## config.mk

```make
export PLATFORM = asap7
export DESIGN_NAME = alu_op_sequencer_flat
export DESIGN_NICKNAME = d
export VERILOG_FILES = /design/src/rtl/alu_op_sequencer_pkg.sv /design/src/rtl/alu_op_sequencer_if.sv /design/src/rtl/alu_op_sequencer_ir_decode.sv /design/src/rtl/alu_op_sequencer.sv /design/src/flat_wrapper.sv
export SDC_FILE = /design/constraint.sdc
export NUM_CORES = 1
export LEC_CHECK = 0
export ABC_AREA = 1
export BUFFER_PORTS_ARGS = -buffer_cell BUFx4_ASAP7_75t_R
export CELL_PAD_IN_SITES_DETAIL_PLACEMENT = 0
export CELL_PAD_IN_SITES_GLOBAL_PLACEMENT = 1
export CORE_UTILIZATION = 32
export CORNER = WC
export CTS_BUF_LIST = BUFx4_ASAP7_75t_R
export CTS_CLUSTER_SIZE = 20
export DETAILED_ROUTE_END_ITERATION = 10
export PLACE_DENSITY_LB_ADDON = 0.08
export SYNTH_ARGS = -nofsm -noshare
export SYNTH_HDL_FRONTEND = slang
export SYNTH_SLANG_ARGS = --single-unit
```

## constraint.sdc

```tcl
# times in ps, capacitances in fF
create_clock -name Clock -period 504 [get_ports Clock]
set_clock_uncertainty 5 [all_clocks]
set_input_delay 100.8 -clock Clock [delete_from_list [all_inputs] [get_ports Clock]]
set_output_delay 100.8 -clock Clock [all_outputs]
set_load 2 [all_outputs]
```

## src/rtl/alu_op_sequencer_pkg.sv

```systemverilog
// Shared opcode constants, opcode classes and sequencer states
// for the two-register-bus CPU control path.
package cpu_ctrl_pkg;

    localparam logic [4:0] OP_ALU3_FIRST = 5'b00011;
    localparam logic [4:0] OP_AND        = 5'b00101;
    localparam logic [4:0] OP_ALU3_LAST  = 5'b01100;
    localparam logic [4:0] OP_MUL        = 5'b01110;
    localparam logic [4:0] OP_DIV        = 5'b01111;
    localparam logic [4:0] OP_NEG        = 5'b10000;
    localparam logic [4:0] OP_NOT        = 5'b10001;

    typedef enum logic [1:0] {
        CLS_ILLEGAL,
        CLS_ALU3,
        CLS_MULDIV,
        CLS_UNARY
    } op_class_t;

    typedef enum logic [3:0] {
        IDLE, T0, T1, T1W, T2, T3, T4, T5, T6, DONE
    } state_t;

    function automatic op_class_t classify(input logic [4:0] op);
        if (op >= OP_ALU3_FIRST && op <= OP_ALU3_LAST)
            return CLS_ALU3;
        if (op == OP_MUL || op == OP_DIV)
            return CLS_MULDIV;
        if (op == OP_NEG || op == OP_NOT)
            return CLS_UNARY;
        return CLS_ILLEGAL;
    endfunction

endpackage

```

## src/rtl/alu_op_sequencer_if.sv

```systemverilog
// Sequencer-to-datapath bundle: start/memory handshake, IR in,
// and every datapath strobe and select out.
interface alu_op_sequencer_if;
    logic        start;
    logic        mem_ready;
    logic [31:0] IR;
    logic        PCout, MARin, IncPC, PCin;
    logic        Zlowin, Zhighin, Zlowout, Zhighout;
    logic        Read, MDRin, MDRout, IRin, Yin;
    logic        LOin, HIin, Rin, Rout;
    logic [3:0]  reg_sel;
    logic [4:0]  operation;
    logic        busy, done, illegal;

    modport master (
        input  start, mem_ready, IR,
        output PCout, MARin, IncPC, PCin,
        output Zlowin, Zhighin, Zlowout, Zhighout,
        output Read, MDRin, MDRout, IRin, Yin,
        output LOin, HIin, Rin, Rout,
        output reg_sel, operation, busy, done, illegal
    );

    modport slave (
        output start, mem_ready, IR,
        input  PCout, MARin, IncPC, PCin,
        input  Zlowin, Zhighin, Zlowout, Zhighout,
        input  Read, MDRin, MDRout, IRin, Yin,
        input  LOin, HIin, Rin, Rout,
        input  reg_sel, operation, busy, done, illegal
    );
endinterface

```

## src/rtl/alu_op_sequencer_ir_decode.sv

```systemverilog
// Combinational instruction field split and opcode classification.
module ir_decode
    import cpu_ctrl_pkg::*;
(
    input  logic [31:0] i_ir,
    output op_class_t   o_cls,
    output logic [4:0]  o_opcode,
    output logic [3:0]  o_ra,
    output logic [3:0]  o_rb,
    output logic [3:0]  o_rc
);
    logic w_unused_ir;

    assign o_opcode    = i_ir[31:27];
    assign o_ra        = i_ir[26:23];
    assign o_rb        = i_ir[22:19];
    assign o_rc        = i_ir[18:15];
    assign o_cls       = classify(i_ir[31:27]);
    assign w_unused_ir = ^i_ir[14:0];
endmodule

```

## src/rtl/alu_op_sequencer.sv

```systemverilog
// Multi-cycle T0..T6 control sequencer driving the datapath strobes.
// Outputs are Moore-decoded from the state register and IR.
module alu_op_sequencer
    import cpu_ctrl_pkg::*;
(
    input  logic Clock,
    input  logic clear,
    alu_op_sequencer_if.master bus
);
    state_t     r_state;
    state_t     w_next;
    op_class_t  w_cls;
    logic [4:0] w_op;
    logic [3:0] w_ra, w_rb, w_rc;

    ir_decode u_dec (
        .i_ir     (bus.IR),
        .o_cls    (w_cls),
        .o_opcode (w_op),
        .o_ra     (w_ra),
        .o_rb     (w_rb),
        .o_rc     (w_rc)
    );

    // State register; clear aborts instantly so no writeback escapes.
    always_ff @(posedge Clock or posedge clear) begin
        if (clear) r_state <= IDLE;
        else       r_state <= w_next;
    end

    // Next-state: memory wait loop in T1/T1W, class-dependent path after T3.
    always_comb begin
        w_next = r_state;
        unique case (r_state)
            IDLE: if (bus.start) w_next = T0;
            T0:   w_next = T1;
            T1, T1W: w_next = bus.mem_ready ? T2 : T1W;
            T2:   w_next = T3;
            T3: begin
                unique case (w_cls)
                    CLS_ILLEGAL: w_next = IDLE;
                    CLS_UNARY:   w_next = T5;
                    default:     w_next = T4;
                endcase
            end
            T4:   w_next = T5;
            T5:   w_next = (w_cls == CLS_MULDIV) ? T6 : DONE;
            T6:   w_next = DONE;
            DONE: w_next = bus.start ? T0 : IDLE;
            default: w_next = IDLE;
        endcase
    end

    // Output decode; every strobe defaults low.
    always_comb begin
        bus.PCout = 1'b0;  bus.MARin = 1'b0;
        bus.IncPC = 1'b0;  bus.PCin = 1'b0;
        bus.Zlowin = 1'b0; bus.Zhighin = 1'b0;
        bus.Zlowout = 1'b0; bus.Zhighout = 1'b0;
        bus.Read = 1'b0;   bus.MDRin = 1'b0;
        bus.MDRout = 1'b0; bus.IRin = 1'b0;
        bus.Yin = 1'b0;    bus.LOin = 1'b0;
        bus.HIin = 1'b0;   bus.Rin = 1'b0;
        bus.Rout = 1'b0;   bus.reg_sel = 4'd0;
        bus.operation = 5'd0;
        bus.busy = (r_state != IDLE);
        bus.done = 1'b0;   bus.illegal = 1'b0;
        unique case (r_state)
            T0: begin
                bus.PCout = 1'b1; bus.MARin = 1'b1;
                bus.IncPC = 1'b1; bus.Zlowin = 1'b1;
            end
            T1: begin
                bus.Zlowout = 1'b1; bus.PCin = 1'b1;
                bus.Read = 1'b1;    bus.MDRin = 1'b1;
            end
            T1W: begin
                bus.Read = 1'b1; bus.MDRin = 1'b1;
            end
            T2: begin
                bus.MDRout = 1'b1; bus.IRin = 1'b1;
            end
            T3: begin
                bus.operation = w_op;
                unique case (w_cls)
                    CLS_ALU3: begin
                        bus.Rout = 1'b1; bus.Yin = 1'b1;
                        bus.reg_sel = w_rb;
                    end
                    CLS_MULDIV: begin
                        bus.Rout = 1'b1; bus.Yin = 1'b1;
                        bus.reg_sel = w_ra;
                    end
                    CLS_UNARY: begin
                        bus.Rout = 1'b1; bus.Zlowin = 1'b1;
                        bus.reg_sel = w_rb;
                    end
                    default: bus.illegal = 1'b1;
                endcase
            end
            T4: begin
                bus.operation = w_op;
                bus.Rout = 1'b1; bus.Zlowin = 1'b1;
                if (w_cls == CLS_MULDIV) begin
                    bus.reg_sel = w_rb;
                    bus.Zhighin = 1'b1;
                end else begin
                    bus.reg_sel = w_rc;
                end
            end
            T5: begin
                bus.Zlowout = 1'b1;
                if (w_cls == CLS_MULDIV) begin
                    bus.LOin = 1'b1;
                end else begin
                    bus.Rin = 1'b1;
                    bus.reg_sel = w_ra;
                end
            end
            T6: begin
                bus.Zhighout = 1'b1; bus.HIin = 1'b1;
            end
            DONE: bus.done = 1'b1;
            default: ;
        endcase
    end
endmodule

```

## src/flat_wrapper.sv

```systemverilog
// flat-port wrapper written by rule: the top's interface ports become plain ports
module alu_op_sequencer_flat import cpu_ctrl_pkg::*;
  (Clock, clear, bus_start, bus_mem_ready, bus_IR, bus_PCout, bus_MARin, bus_IncPC, bus_PCin, bus_Zlowin, bus_Zhighin, bus_Zlowout, bus_Zhighout, bus_Read, bus_MDRin, bus_MDRout, bus_IRin, bus_Yin, bus_LOin, bus_HIin, bus_Rin, bus_Rout, bus_reg_sel, bus_operation, bus_busy, bus_done, bus_illegal);
  alu_op_sequencer_if bus_i ();
  input  logic Clock;
  input  logic clear;
  input wire logic [$bits(bus_i.start)-1:0] bus_start;
  input wire logic [$bits(bus_i.mem_ready)-1:0] bus_mem_ready;
  input wire logic [$bits(bus_i.IR)-1:0] bus_IR;
  output wire logic [$bits(bus_i.PCout)-1:0] bus_PCout;
  output wire logic [$bits(bus_i.MARin)-1:0] bus_MARin;
  output wire logic [$bits(bus_i.IncPC)-1:0] bus_IncPC;
  output wire logic [$bits(bus_i.PCin)-1:0] bus_PCin;
  output wire logic [$bits(bus_i.Zlowin)-1:0] bus_Zlowin;
  output wire logic [$bits(bus_i.Zhighin)-1:0] bus_Zhighin;
  output wire logic [$bits(bus_i.Zlowout)-1:0] bus_Zlowout;
  output wire logic [$bits(bus_i.Zhighout)-1:0] bus_Zhighout;
  output wire logic [$bits(bus_i.Read)-1:0] bus_Read;
  output wire logic [$bits(bus_i.MDRin)-1:0] bus_MDRin;
  output wire logic [$bits(bus_i.MDRout)-1:0] bus_MDRout;
  output wire logic [$bits(bus_i.IRin)-1:0] bus_IRin;
  output wire logic [$bits(bus_i.Yin)-1:0] bus_Yin;
  output wire logic [$bits(bus_i.LOin)-1:0] bus_LOin;
  output wire logic [$bits(bus_i.HIin)-1:0] bus_HIin;
  output wire logic [$bits(bus_i.Rin)-1:0] bus_Rin;
  output wire logic [$bits(bus_i.Rout)-1:0] bus_Rout;
  output wire logic [$bits(bus_i.reg_sel)-1:0] bus_reg_sel;
  output wire logic [$bits(bus_i.operation)-1:0] bus_operation;
  output wire logic [$bits(bus_i.busy)-1:0] bus_busy;
  output wire logic [$bits(bus_i.done)-1:0] bus_done;
  output wire logic [$bits(bus_i.illegal)-1:0] bus_illegal;
  assign bus_i.start = bus_start;
  assign bus_i.mem_ready = bus_mem_ready;
  assign bus_i.IR = bus_IR;
  assign bus_PCout = bus_i.PCout;
  assign bus_MARin = bus_i.MARin;
  assign bus_IncPC = bus_i.IncPC;
  assign bus_PCin = bus_i.PCin;
  assign bus_Zlowin = bus_i.Zlowin;
  assign bus_Zhighin = bus_i.Zhighin;
  assign bus_Zlowout = bus_i.Zlowout;
  assign bus_Zhighout = bus_i.Zhighout;
  assign bus_Read = bus_i.Read;
  assign bus_MDRin = bus_i.MDRin;
  assign bus_MDRout = bus_i.MDRout;
  assign bus_IRin = bus_i.IRin;
  assign bus_Yin = bus_i.Yin;
  assign bus_LOin = bus_i.LOin;
  assign bus_HIin = bus_i.HIin;
  assign bus_Rin = bus_i.Rin;
  assign bus_Rout = bus_i.Rout;
  assign bus_reg_sel = bus_i.reg_sel;
  assign bus_operation = bus_i.operation;
  assign bus_busy = bus_i.busy;
  assign bus_done = bus_i.done;
  assign bus_illegal = bus_i.illegal;
  alu_op_sequencer u_core (.Clock(Clock), .clear(clear), .bus(bus_i));
endmodule
```

==> Yosys cells after proc, flatten, opt, wreduce, memory -nomap -nowiden <==
Cells that the tools add are included.
{ "word_totals": {"regBits": 4, "input_bits": 36, "output_inout_bits": 29, "word_cells": 76} }
{ "classes": {"magnitude_cmp": 2, "n_eq_ne": 17, "n_mux": 43, "n_reduce_logical": 13} }
{ "op_table": {"columns": ["operator", "count"], "rows": [
  ["one-hot mux 4 bit (9 select lines)", 1],
  ["2-to-1 mux 1 bit", 26],
  ["equality test 4 x 3 -> 1 bit, second input constant", 4],
  ["2-to-1 mux 2 bit", 6],
  ["2-to-1 mux 4 bit", 3],
  ["one-hot mux 4 bit (3 select lines)", 1],
  ["OR reduction 2 bit", 6],
  ["equality test 5 x 4 -> 1 bit, second input constant", 2],
  ["equality test 5 bit, second input constant", 2],
  ["equality test 4 x 2 -> 1 bit, second input constant", 2],
  ["equality test 4 bit, second input constant", 2],
  ["one-hot mux 4 bit (2 select lines)", 1],
  ["one-hot mux 3 bit (2 select lines)", 1],
  [">= comparator 5 x 2 -> 1 bit, second input constant", 1],
  ["less-or-equal comparator 5 x 4 -> 1 bit, second input constant", 1],
  ["2-to-1 mux 5 bit", 1],
  ["equality test 2 bit, second input constant", 2],
  ["equality test 4 x 1 -> 1 bit, second input constant", 1],
  ["zero test 4 bit", 1],
  ["one-hot mux 1 bit (2 select lines)", 2],
  ["nonzero test 4 bit", 1],
  ["2-to-1 mux 3 bit", 1],
  ["OR reduction 3 bit", 1],
  ["equality test 2 x 1 -> 1 bit, second input constant", 1],
  ["other kinds (4)", 5]
]} }

==> Depth between registers and ports, before layout <==
Gate-level depths: netlist of the first run.
{ "logic_depth": {"ltp_word": 13, "mapped_depth": 6, "depth_no_buf": 6} }

==> By module <==
From an unflattened synthesis of the first run, not the netlist that was laid out.
{ "hier_totals": {"cells_unflattened": 131, "area_unflattened_um2": 13.472} }
{ "by_module_without_submodules": {"columns": ["module", "instances", "cells_each", "area_per_inst_um2", "seq_area_each_um2"], "rows": [
  ["alu_op_sequencer", 1, 102, 10.935, 1.516],
  ["ir_decode", 1, 29, 2.537, 0.000]
]} }

==> Worst setup path after synthesis of the first run <==
Ideal clock, no wire load.
{ "synth_timing": {"path_kind": "reg-to-output", "startpoint": "reg u_core.r_state[3]", "endpoint": "out bus_Zlowin", "t_arrival_ps": 337.6, "required_ps": 398.2, "path_slack_ps": 60.6, "path_stages_with_launch": 6, "path_buffers": 0, "cell_sequence": "DFFASRHQNx1 -> INVx2 -> NOR2x2 -> NAND3x1 -> INVx1 -> OR3x1"} }
{ "synth_between": {"elab_chain_cells": 3, "elab_cells_between_ends": 5, "cone_classes": "3 x eq/ne; 1 x mux; 1 x reduce/logical"} }
{ "synth_rtl": {"columns": ["item", "line_no", "rtl"], "rows": [
  ["start, declared", "alu_op_sequencer.sv:10", "state_t r_state;"],
  ["start signal, assigned", "alu_op_sequencer.sv:28", "else r_state <= w_next;"],
  ["equality test 4 x 1 -> 1 bit / equality test 4 x 3 -> 1 bit (equally long branches)", "alu_op_sequencer.sv:68", "unique case (r_state)"],
  ["OR reduction 2 bit (no line)", null, null],
  ["one-hot mux 1 bit (2 select lines) *", "alu_op_sequencer.sv:68", null],
  ["end, declared", "flat_wrapper.sv:14", "output wire logic [$bits(bus_i.Zlowin)-1:0] bus_Zlowin;"]
]} }
Mark *: on every way between the ends. The rest lies on a longest branch, timed or not.

==> Worst setup path after layout of the first run <==
{ "layout_timing": {"startpoint": "reg u_core.r_state[3]", "endpoint": "out bus_reg_sel[2]"} }
{ "layout_between": {"elab_chain_cells": 2, "elab_cells_between_ends": 4, "cone_classes": "3 x eq/ne; 1 x mux"} }
{ "layout_rtl": {"columns": ["item", "line_no", "rtl"], "rows": [
  ["equality test 4 x 3 -> 1 bit", "alu_op_sequencer.sv:68", null],
  ["one-hot mux 4 bit (3 select lines) *", "alu_op_sequencer.sv:68", null],
  ["end, declared", "flat_wrapper.sv:27", "output wire logic [$bits(bus_i.reg_sel)-1:0] bus_reg_sel;"]
]} }
Marked as above.

==> flow_summary.json, run 1 <==
{
  "syn2layout_area_growth_pct": 68.1,
  "synth_flop_cell": "DFFASRHQNx1",
  "finalHoldViolations": 0,
  "ys_async_sr_fraction": 1.00,
  "final_util": 0.556,
  "numCtsBuffers": 3,
  "dp_slack_ps": 13.7,
  "swShare": 0.444,
  "crit_path_max_incr_delay_ps": 98,
  "synthTopCellsByCount": "NOR2x1 (17), INVx1 (12), NAND2x1 (12), OAI21x1 (12), AND2x2 (11)",
  "antenna_cells": 0,
  "firstDrtPassIters": 2,
  "ys_warn_count": 1,
  "wirelength_um": 326,
  "reg2reg_setup_slack_ps": 150,
  "drt-m2-wl_um": 99,
  "intPower_uw": 81.2,
  "worst_slack_ps": -5.32,
  "finalCritPeriodShare": 1.01,
  "clk_pin_slew_ps": 15,
  "drv_cap": 0,
  "drt_iter0_markers": 9,
  "rsz0062_at_grt": "true",
  "drc": 0,
  "vdd_drop_max_mv": 1.96,
  "p_sw_uw": 65.2,
  "grt_max_degree": 8,
  "cts-root-buf": "BUFx4",
  "ys_ff_latch": 4,
  "insertion_delay_ps": 62,
  "crit_top_cell": "BUFx6f",
  "htreeDepth": 1,
  "outcome": "finished with violations",
  "worstPathArrival_ps": 404,
  "setup_viol": 4,
  "max_slew_margin": 0.702,
  "pwr-share-comb": 0.822,
  "grt_pass1_vias": 1311,
  "wl_m3_um": 169,
  "crit_buf_inv": 3,
  "dp_hpwl_um": 282,
  "nFillCells": 257,
  "gp_congestion": 0.496,
  "synth.top_cell.area_share": 0.118,
  "gr-total-overflow": 0,
  "syn_area_um2": 12.9,
  "dr_total_vias": 1188,
  "core_um2": 38.9,
  "clock_sinks": 4,
  "io_pins": 65,
  "die_w_um": 8.34,
  "ant_nets": 0,
  "hold_class": "input pin to async pin",
  "viasPerCell": 5.01,
  "p_leak_uw": 0.333,
  "slew_viol_final": 0,
  "die-area_um2": 69.6,
  "drive_gt1_frac": 0.545,
  "synth_cells": 118,
  "required_ps": 398,
  "worstMarginPinSlew_ps": 95.3,
  "die_y_um": 8.34,
  "clockBufferDepth": 2,
  "synth_area_leaders": "DFFASRHQNx1 (12%), NOR2x1 (12%), OAI21x1 (11%)",
  "start_kind": "flip-flop",
  "path_max_fanout": 6,
  "numPortBuffers": 49,
  "avgSynthCellArea_um2": 0.109,
  "max_freq_ghz": 1.96,
  "cpLargestDelayFamily": "simple AND/OR/NAND/NOR gates",
  "netlist-cell-type-count": 22,
  "row_count": 23,
  "synth_most_common_cell": "NOR2x1",
  "p_per_area_mw_per_mm2": 6780,
  "clockPowerShare": 0.074,
  "critical_path_class": "flip-flop to output port",
  "grt_usage": 0.0620,
  "endpoint_kind": "output port",
  "wl_per_cell_um": 1.38,
  "seqPwrFrac": 0.103,
  "route.m4.wl_um": 30,
  "start_util": 0.331,
  "top_register": "u_core.r_state",
  "seq_area_frac_synth": 0.118,
  "grt_pass1_wl_um": 551,
  "min_period_ps": 509,
  "largest_reg_flops": 4,
  "top_regs": "u_core.r_state x4",
  "synth_top_area_cell": "DFFASRHQNx1",
  "cts_tree": "built",
  "path_cells": "INVx2, NOR2x2, NAND2x2, NOR2x1, AOI21x1, BUFx6f, OAI21x1, BUFx6f",
  "worst_path_max_delay_cell": "DFFASRHQNx1",
  "violations": "negative setup slack",
  "nets": 229
}
[what timing repair did]
item / in CTS / in global routing
resized for setup: 12 / 3
hold buffers: 0 / 0
setup buffers: 9 / 2
endpoints found under the setup margin: 15 / 15
pin swaps: 5 / 3
[worst register-to-register path, stage delays in order, from the launching register on]
cell,delay (ps)
DFFASRHQNx1,92
INVx2,24
NOR2x2,38
NAND2x2,27
NOR2x1,27
AOI21x1,22
BUFx6f,34
BUFx2,37
NAND2x1,17
[layout by cell type, fill, tap and decap left out, types with 4 or more instances in the layout]
master       instances
INVx1               12
BUFx2               19
AND2x2              11
OAI21x1             12
NAND2x1              9
NOR2x1              17
TIEHIx1              4
NAND3x1              5
NOR2x2               5
NAND2x2              5
NOR3x1               7
DFFASRHQNx1          4
BUFx4               47
AOI21x1             10
BUFx6f               7
[worst paths after layout]
check                      depth (start not counted)                 to         startpoint
setup / recovery                                   8     bus_reg_sel[2]  u_core.r_state[3]
hold / removal                                     2  u_core.r_state[2]              clear
setup reg to reg                                   8  u_core.r_state[2]  u_core.r_state[3]
hold reg to reg                                    6  u_core.r_state[0]  u_core.r_state[3]
max in group asynchronous                          2  u_core.r_state[3]              clear
min in group Clock                                 3  u_core.r_state[0]          bus_start
[metal layers]
layer  global-route usage  up-vias  part of all wire
M1                      -      516                 -
M2                  0.111      582              0.30
M3                  0.138       62              0.52
M4                 0.0224       28             0.092
M5                 0.0286        0             0.080
M6                      0        0                 0
M7                      0        -                 0
[stage by stage]
step / total power [uW] / instance area, um^2 / std cells / hold slack [ps] / setup TNS (ps)
after floorplan: 84.3 / 13.0 / 121 / 80.4 / 0
after global placement: 123 / 19.8 / 223 / 120 / 0
after detailed placement: 124 / 19.8 / 223 / 121 / 0
after CTS: 145 / 21.4 / 235 / 55.8 / -11.4
after global routing: 153 / 21.6 / 237 / 55.4 / -158
final: 147 / 21.6 / 237 / 55.4 / -19.1
[power groups by stage]
stage               clock, uW  sequential (uW)  combinational, uW
detailed placement          0             15.9                108
global placement            0             16.0                107
CTS                      11.0             15.1                119
global route             11.6             15.4                126
floorplan                   0             15.3               68.9
finish                   10.9             15.1                121
[final cells by class]
| cell class | instances | area [um^2] | area share |
|---|---|---|---|
| clock buffer | 3 | 0.306 | 0.0142 |
| tie | 4 | 0.175 | 0.00809 |
| inverter | 16 | 0.787 | 0.0364 |
| multi-input combinational | 91 | 10.4 | 0.478 |
| sequential | 4 | 1.52 | 0.0701 |
| timing repair buffer | 73 | 7.16 | 0.331 |
| tap | 46 | 1.34 | 0.0620 |
[cells by family after synthesis]
logic type             share of synthesized area
other                                    0.00340
buffers and inverters                     0.0985
AO/OA/AOI/OAI                              0.221
flip-flops                                 0.118
AND/OR/NAND/NOR                            0.559
(Power assumes the default switching activity.)
==> inputs of run 2 (changes only) <==
==> constraint.sdc (replaced) <==
# times in ps, capacitances in fF
create_clock -name Clock -period 504 [get_ports Clock]
set_clock_uncertainty 5 [all_clocks]
set_input_delay 75.6 -clock Clock [delete_from_list [all_inputs] [get_ports Clock]]
set_output_delay 75.6 -clock Clock [all_outputs]
set_load 2 [all_outputs]
==> flow_summary.json, run 2 (synthesis gave the netlist of run 1 again) <==
{
  "top_regs": "u_core.r_state x4",
  "route.m4.wl_um": 24,
  "nets": 222,
  "drc": 0,
  "row_count": 23,
  "numCtsBuffers": 3,
  "worstPathArrival_ps": 412,
  "numPortBuffers": 49,
  "critical_path_class": "flip-flop to output port",
  "finalCritPeriodShare": 0.978,
  "endpoint_kind": "output port",
  "clock_sinks": 4,
  "p_leak_uw": 0.306,
  "r2r_end": "u_core.r_state[1]",
  "gp_congestion": 0.491,
  "finalInstanceArea_um2": 20.7,
  "final_util": 0.533,
  "layout_common_cells": "BUFx4 (52), NOR2x1 (17), BUFx2 (13)",
  "ant_nets": 0,
  "drive_gt1_frac": 0.522,
  "die_w_um": 8.34,
  "slew_viol_final": 0,
  "max_slew_margin": 0.692,
  "path_max_fanout": 7,
  "crit_path_max_incr_delay_ps": 122,
  "htreeDepth": 1,
  "grt_pass1_vias": 1304,
  "hold_class": "input pin to async pin",
  "dp_hpwl_um": 274,
  "syn2layout_area_growth_pct": 61.0,
  "layout_commonest_cell": "BUFx4",
  "largest_reg_flops": 4,
  "max_freq_ghz": 2.03,
  "clk_pin_slew_ps": 15,
  "p_per_area_mw_per_mm2": 6690,
  "core_um2": 38.9,
  "setup_viol": 0,
  "antenna_cells": 0,
  "worstMarginPinSlew_ps": 98.7,
  "required_ps": 423,
  "r2r-start": "u_core.r_state[2]",
  "start_kind": "flip-flop",
  "dr_total_vias": 1190,
  "grt_pass1_wl_um": 524,
  "wl_m3_um": 157,
  "worst_path_max_delay_cell": "DFFASRHQNx1",
  "gr-total-overflow": 0,
  "nFillCells": 256,
  "outcome": "completed",
  "die_y_um": 8.34,
  "insertion_delay_ps": 62,
  "reg2reg_setup_slack_ps": 137,
  "drt_iter0_markers": 1,
  "grt_max_degree": 8,
  "wl_per_cell_um": 1.36,
  "drt-m2-wl_um": 100,
  "top_register": "u_core.r_state",
  "vdd_drop_max_mv": 1.57,
  "postPlaceCellArea_um2": 19.4,
  "finalHoldViolations": 0,
  "drv_cap": 0,
  "io_pins": 65,
  "cts-root-buf": "BUFx4",
  "cts_tree": "built",
  "die-area_um2": 69.6,
  "min_period_ps": 493,
  "cts_hold_buffers": 0,
  "path_cells": "BUFx3, NAND3x2, NAND2x1, AND2x2, BUFx4",
  "firstDrtPassIters": 2,
  "viasPerCell": 5.17,
  "clockBufferDepth": 2,
  "rsz0062_at_grt": "false",
  "wirelength_um": 312,
  "tns_ps": 0,
  "grt_usage": 0.0581,
  "start_util": 0.331,
  "reg2reg_depth": 8
}
run 2: changes by cell type in the layout (fill, tap and decap cells not counted), sizes merged:
cell	previous run	this run
BUF	76	69
run 2: worst max path at each step:
stage | start | slack, ps | end | depth (start not counted)
final | u_core.r_state[0] | 11 | bus_operation[0] | 5
after global routing | u_core.r_state[0] | 0.5 | bus_operation[4] | 5
after CTS | u_core.r_state[0] | 1 | bus_Zlowin | 5
after detailed placement | u_core.r_state[3] | 23 | bus_reg_sel[0] | 7
after global placement | u_core.r_state[3] | 24 | bus_reg_sel[0] | 7
after floorplan | u_core.r_state[3] | 86 | bus_Zlowin | 5
run 2: metal layers:
| layer | GRT usage | share of wire |
|---|---|---|
| M7 | 0 | 0 |
| M6 | 0 | 0 |
| M5 | 0.0330 | 0.090 |
| M4 | 0.0163 | 0.077 |
| M3 | 0.133 | 0.50 |
| M2 | 0.0990 | 0.32 |
run 2: worst max-delay path, delay by kind of cell, from the launching register on:
family | cells | cell delay (ps)
flops | 1 | 122
buf+inv | 2 | 95
simple gates | 3 | 130
run 2: per-stage QoR:
| step | std cells | power [uW] | setup WS, ps | hold WS, ps |
|---|---|---|---|---|
| after floorplan | 121 | 84.3 | 85.8 | 55.2 |
| after global placement | 218 | 120 | 23.6 | 94.5 |
| after detailed placement | 218 | 120 | 23.1 | 95.5 |
| after CTS | 227 | 138 | 1.05 | 30.7 |
| after global routing | 230 | 145 | 0.530 | 31.8 |
| final | 230 | 139 | 11.1 | 30.0 |
run 2: power by group:
part           internal (uW)  total, uW  switching [uW]
Sequential              11.5       15.0            3.49
Combinational           56.1        113            56.4
Clock                   8.27       11.0            2.69
Total                   75.9        139            62.6
run 2: repair_timing:
item,CTS,global route
resized for setup,2,2
setup buffers,6,3
pin swaps,1,2
setup endpoints to repair,14,11
run 2: final cells by class:
type / count / area (um^2) / share of cell area
clock buffers: 3 / 0.306 / 0.0148
inverters: 16 / 0.802 / 0.0387
multi-input cells: 91 / 10.2 / 0.494
well taps: 46 / 1.34 / 0.0647
flip-flops and latches: 4 / 1.52 / 0.0731
tie cells: 4 / 0.175 / 0.00844
repair buffers: 66 / 6.36 / 0.307
==> inputs of run 3 (changes only) <==
CORE_MARGIN = 1   (was unset)
CORE_UTILIZATION = 34   (was 32)
clock period = 630 ps   (was 504 ps; I/O delays follow)
==> flow_summary.json, run 3 (synthesis gave the netlist of run 1 again) <==
{
  "layout_commonest_cell": "BUFx4",
  "cts_setup_buffers": 0,
  "cts-root-buf": "BUFx4",
  "worstMarginPinSlew_ps": 152,
  "cts_tree": "built",
  "die_y_um": 8.15,
  "layout_common_cells": "BUFx4 (52), NOR2x1 (17), NAND2x1 (12), INVx1 (12), OAI21x1 (12)",
  "gp_congestion": 0.478,
  "htreeDepth": 1,
  "required_ps": 531,
  "wl_m3_um": 122,
  "drv_cap": 0,
  "critical_path_class": "flip-flop to output port",
  "drc": 0,
  "wirelength_um": 278,
  "design_power_total_uw": 101,
  "firstDrtPassIters": 2,
  "ant_nets": 0,
  "r2r_end": "u_core.r_state[2]",
  "postPlaceCellArea_um2": 18.8,
  "die_w_um": 8.15,
  "top_register": "u_core.r_state",
  "numCtsBuffers": 3,
  "reg2reg_depth": 5,
  "grt_usage": 0.0553,
  "wl_per_cell_um": 1.32,
  "min_period_ps": 572,
  "worstPathArrival_ps": 473,
  "tns_ps": 0,
  "finalCritPeriodShare": 0.909,
  "clk_pin_slew_ps": 15,
  "start_util": 0.355,
  "core_um2": 36.2,
  "slew_viol_final": 0,
  "clockBufferDepth": 2,
  "reg2reg_setup_slack_ps": 250,
  "drt-m2-wl_um": 115,
  "path_max_fanout": 8,
  "insertion_delay_ps": 62,
  "io_pins": 65,
  "endpoint_kind": "output port",
  "gr-total-overflow": 0,
  "finalHoldViolations": 0,
  "nets": 205,
  "setup_viol": 0,
  "dr_total_vias": 1098,
  "final_util": 0.527,
  "clock_sinks": 4,
  "outcome": "completed",
  "route.m4.wl_um": 19,
  "grt_max_degree": 9,
  "die-area_um2": 66.5,
  "antenna_cells": 0,
  "max_freq_ghz": 1.75,
  "start_kind": "flip-flop",
  "hold_class": "input pin to async pin",
  "r2r-start": "u_core.r_state[0]",
  "row_count": 22,
  "syn2layout_area_growth_pct": 48.5,
  "grt_pass1_vias": 1151,
  "cts_resized": 0,
  "largest_reg_flops": 4,
  "numPortBuffers": 49,
  "drt_iter0_markers": 11,
  "vdd_drop_max_mv": 1.80,
  "drive_gt1_frac": 0.455,
  "dp_hpwl_um": 258,
  "top_regs": "u_core.r_state x4",
  "max_slew_margin": 0.524,
  "grt_pass1_wl_um": 482,
  "cts_hold_buffers": 0,
  "rsz0062_at_grt": "false",
  "finalInstanceArea_um2": 19.1,
  "viasPerCell": 5.20,
  "p_leak_uw": 0.277,
  "p_per_area_mw_per_mm2": 5270
}
[run 3: changes by cell type in the layout (fill, tap and decap cells not counted), sizes merged]
cell and delta:
BUF -17
[run 3: layout make-up]
type / instances / area (um^2)
Tie cell: 4 / 0.175
Clock buffer: 3 / 0.306
Inverter: 16 / 0.787
Fill cell: 244 / 17.1
Sequential cell: 4 / 1.52
Tap cell: 44 / 1.28
Timing Repair Buffer: 49 / 5.00
Multi-Input combinational cell: 91 / 10.0
[run 3: stage by stage]
stage | instances | setup slack [ps] | hold WS, ps
2_1_floorplan | 121 | 193 | 74.1
3_3_place_gp | 208 | 114 | 114
6_report | 211 | 57.5 | 49.1
4_1_cts | 211 | 51.6 | 49.2
3_5_place_dp | 208 | 112 | 115
5_1_grt | 211 | 33.0 | 49.4
[run 3: worst max-delay path, cell delays in order, from the launching register on]
cell	delay, ps
DFFASRHQNx1	134
NOR2x2	54
NAND2x2	41
NOR2x1	33
AOI21x1	72
OAI21x1	27
BUFx4	47
[run 3: power breakdown]
part	internal, uW	leakage (uW)	total (uW)	switching [uW]
clock network	6.62	0.00495	8.75	2.13
logic	38.4	0.264	77.5	38.8
registers	9.22	0.00874	14.6	5.35
[run 3: how the worst max path moves through the flow]
stage                                 start  slack, ps  depth (start not counted)              to
after CTS                 u_core.r_state[0]         52                          6  bus_reg_sel[3]
after floorplan           u_core.r_state[3]        193                          5      bus_Zlowin
after global routing      u_core.r_state[0]         33                          6  bus_reg_sel[3]
after global placement           bus_IR[28]        114                          8  bus_reg_sel[3]
final                     u_core.r_state[0]         58                          6  bus_reg_sel[3]
after detailed placement         bus_IR[28]        112                          8  bus_reg_sel[3]
[run 3: routing by layer]
layer,global-route usage,vias to the layer above,part of all wire
M4,0.0155,29,0.068
M2,0.127,543,0.41
M3,0.104,57,0.44
M6,0,0,0
M7,0,-,0
M1,-,469,-
M5,0.0247,0,0.076
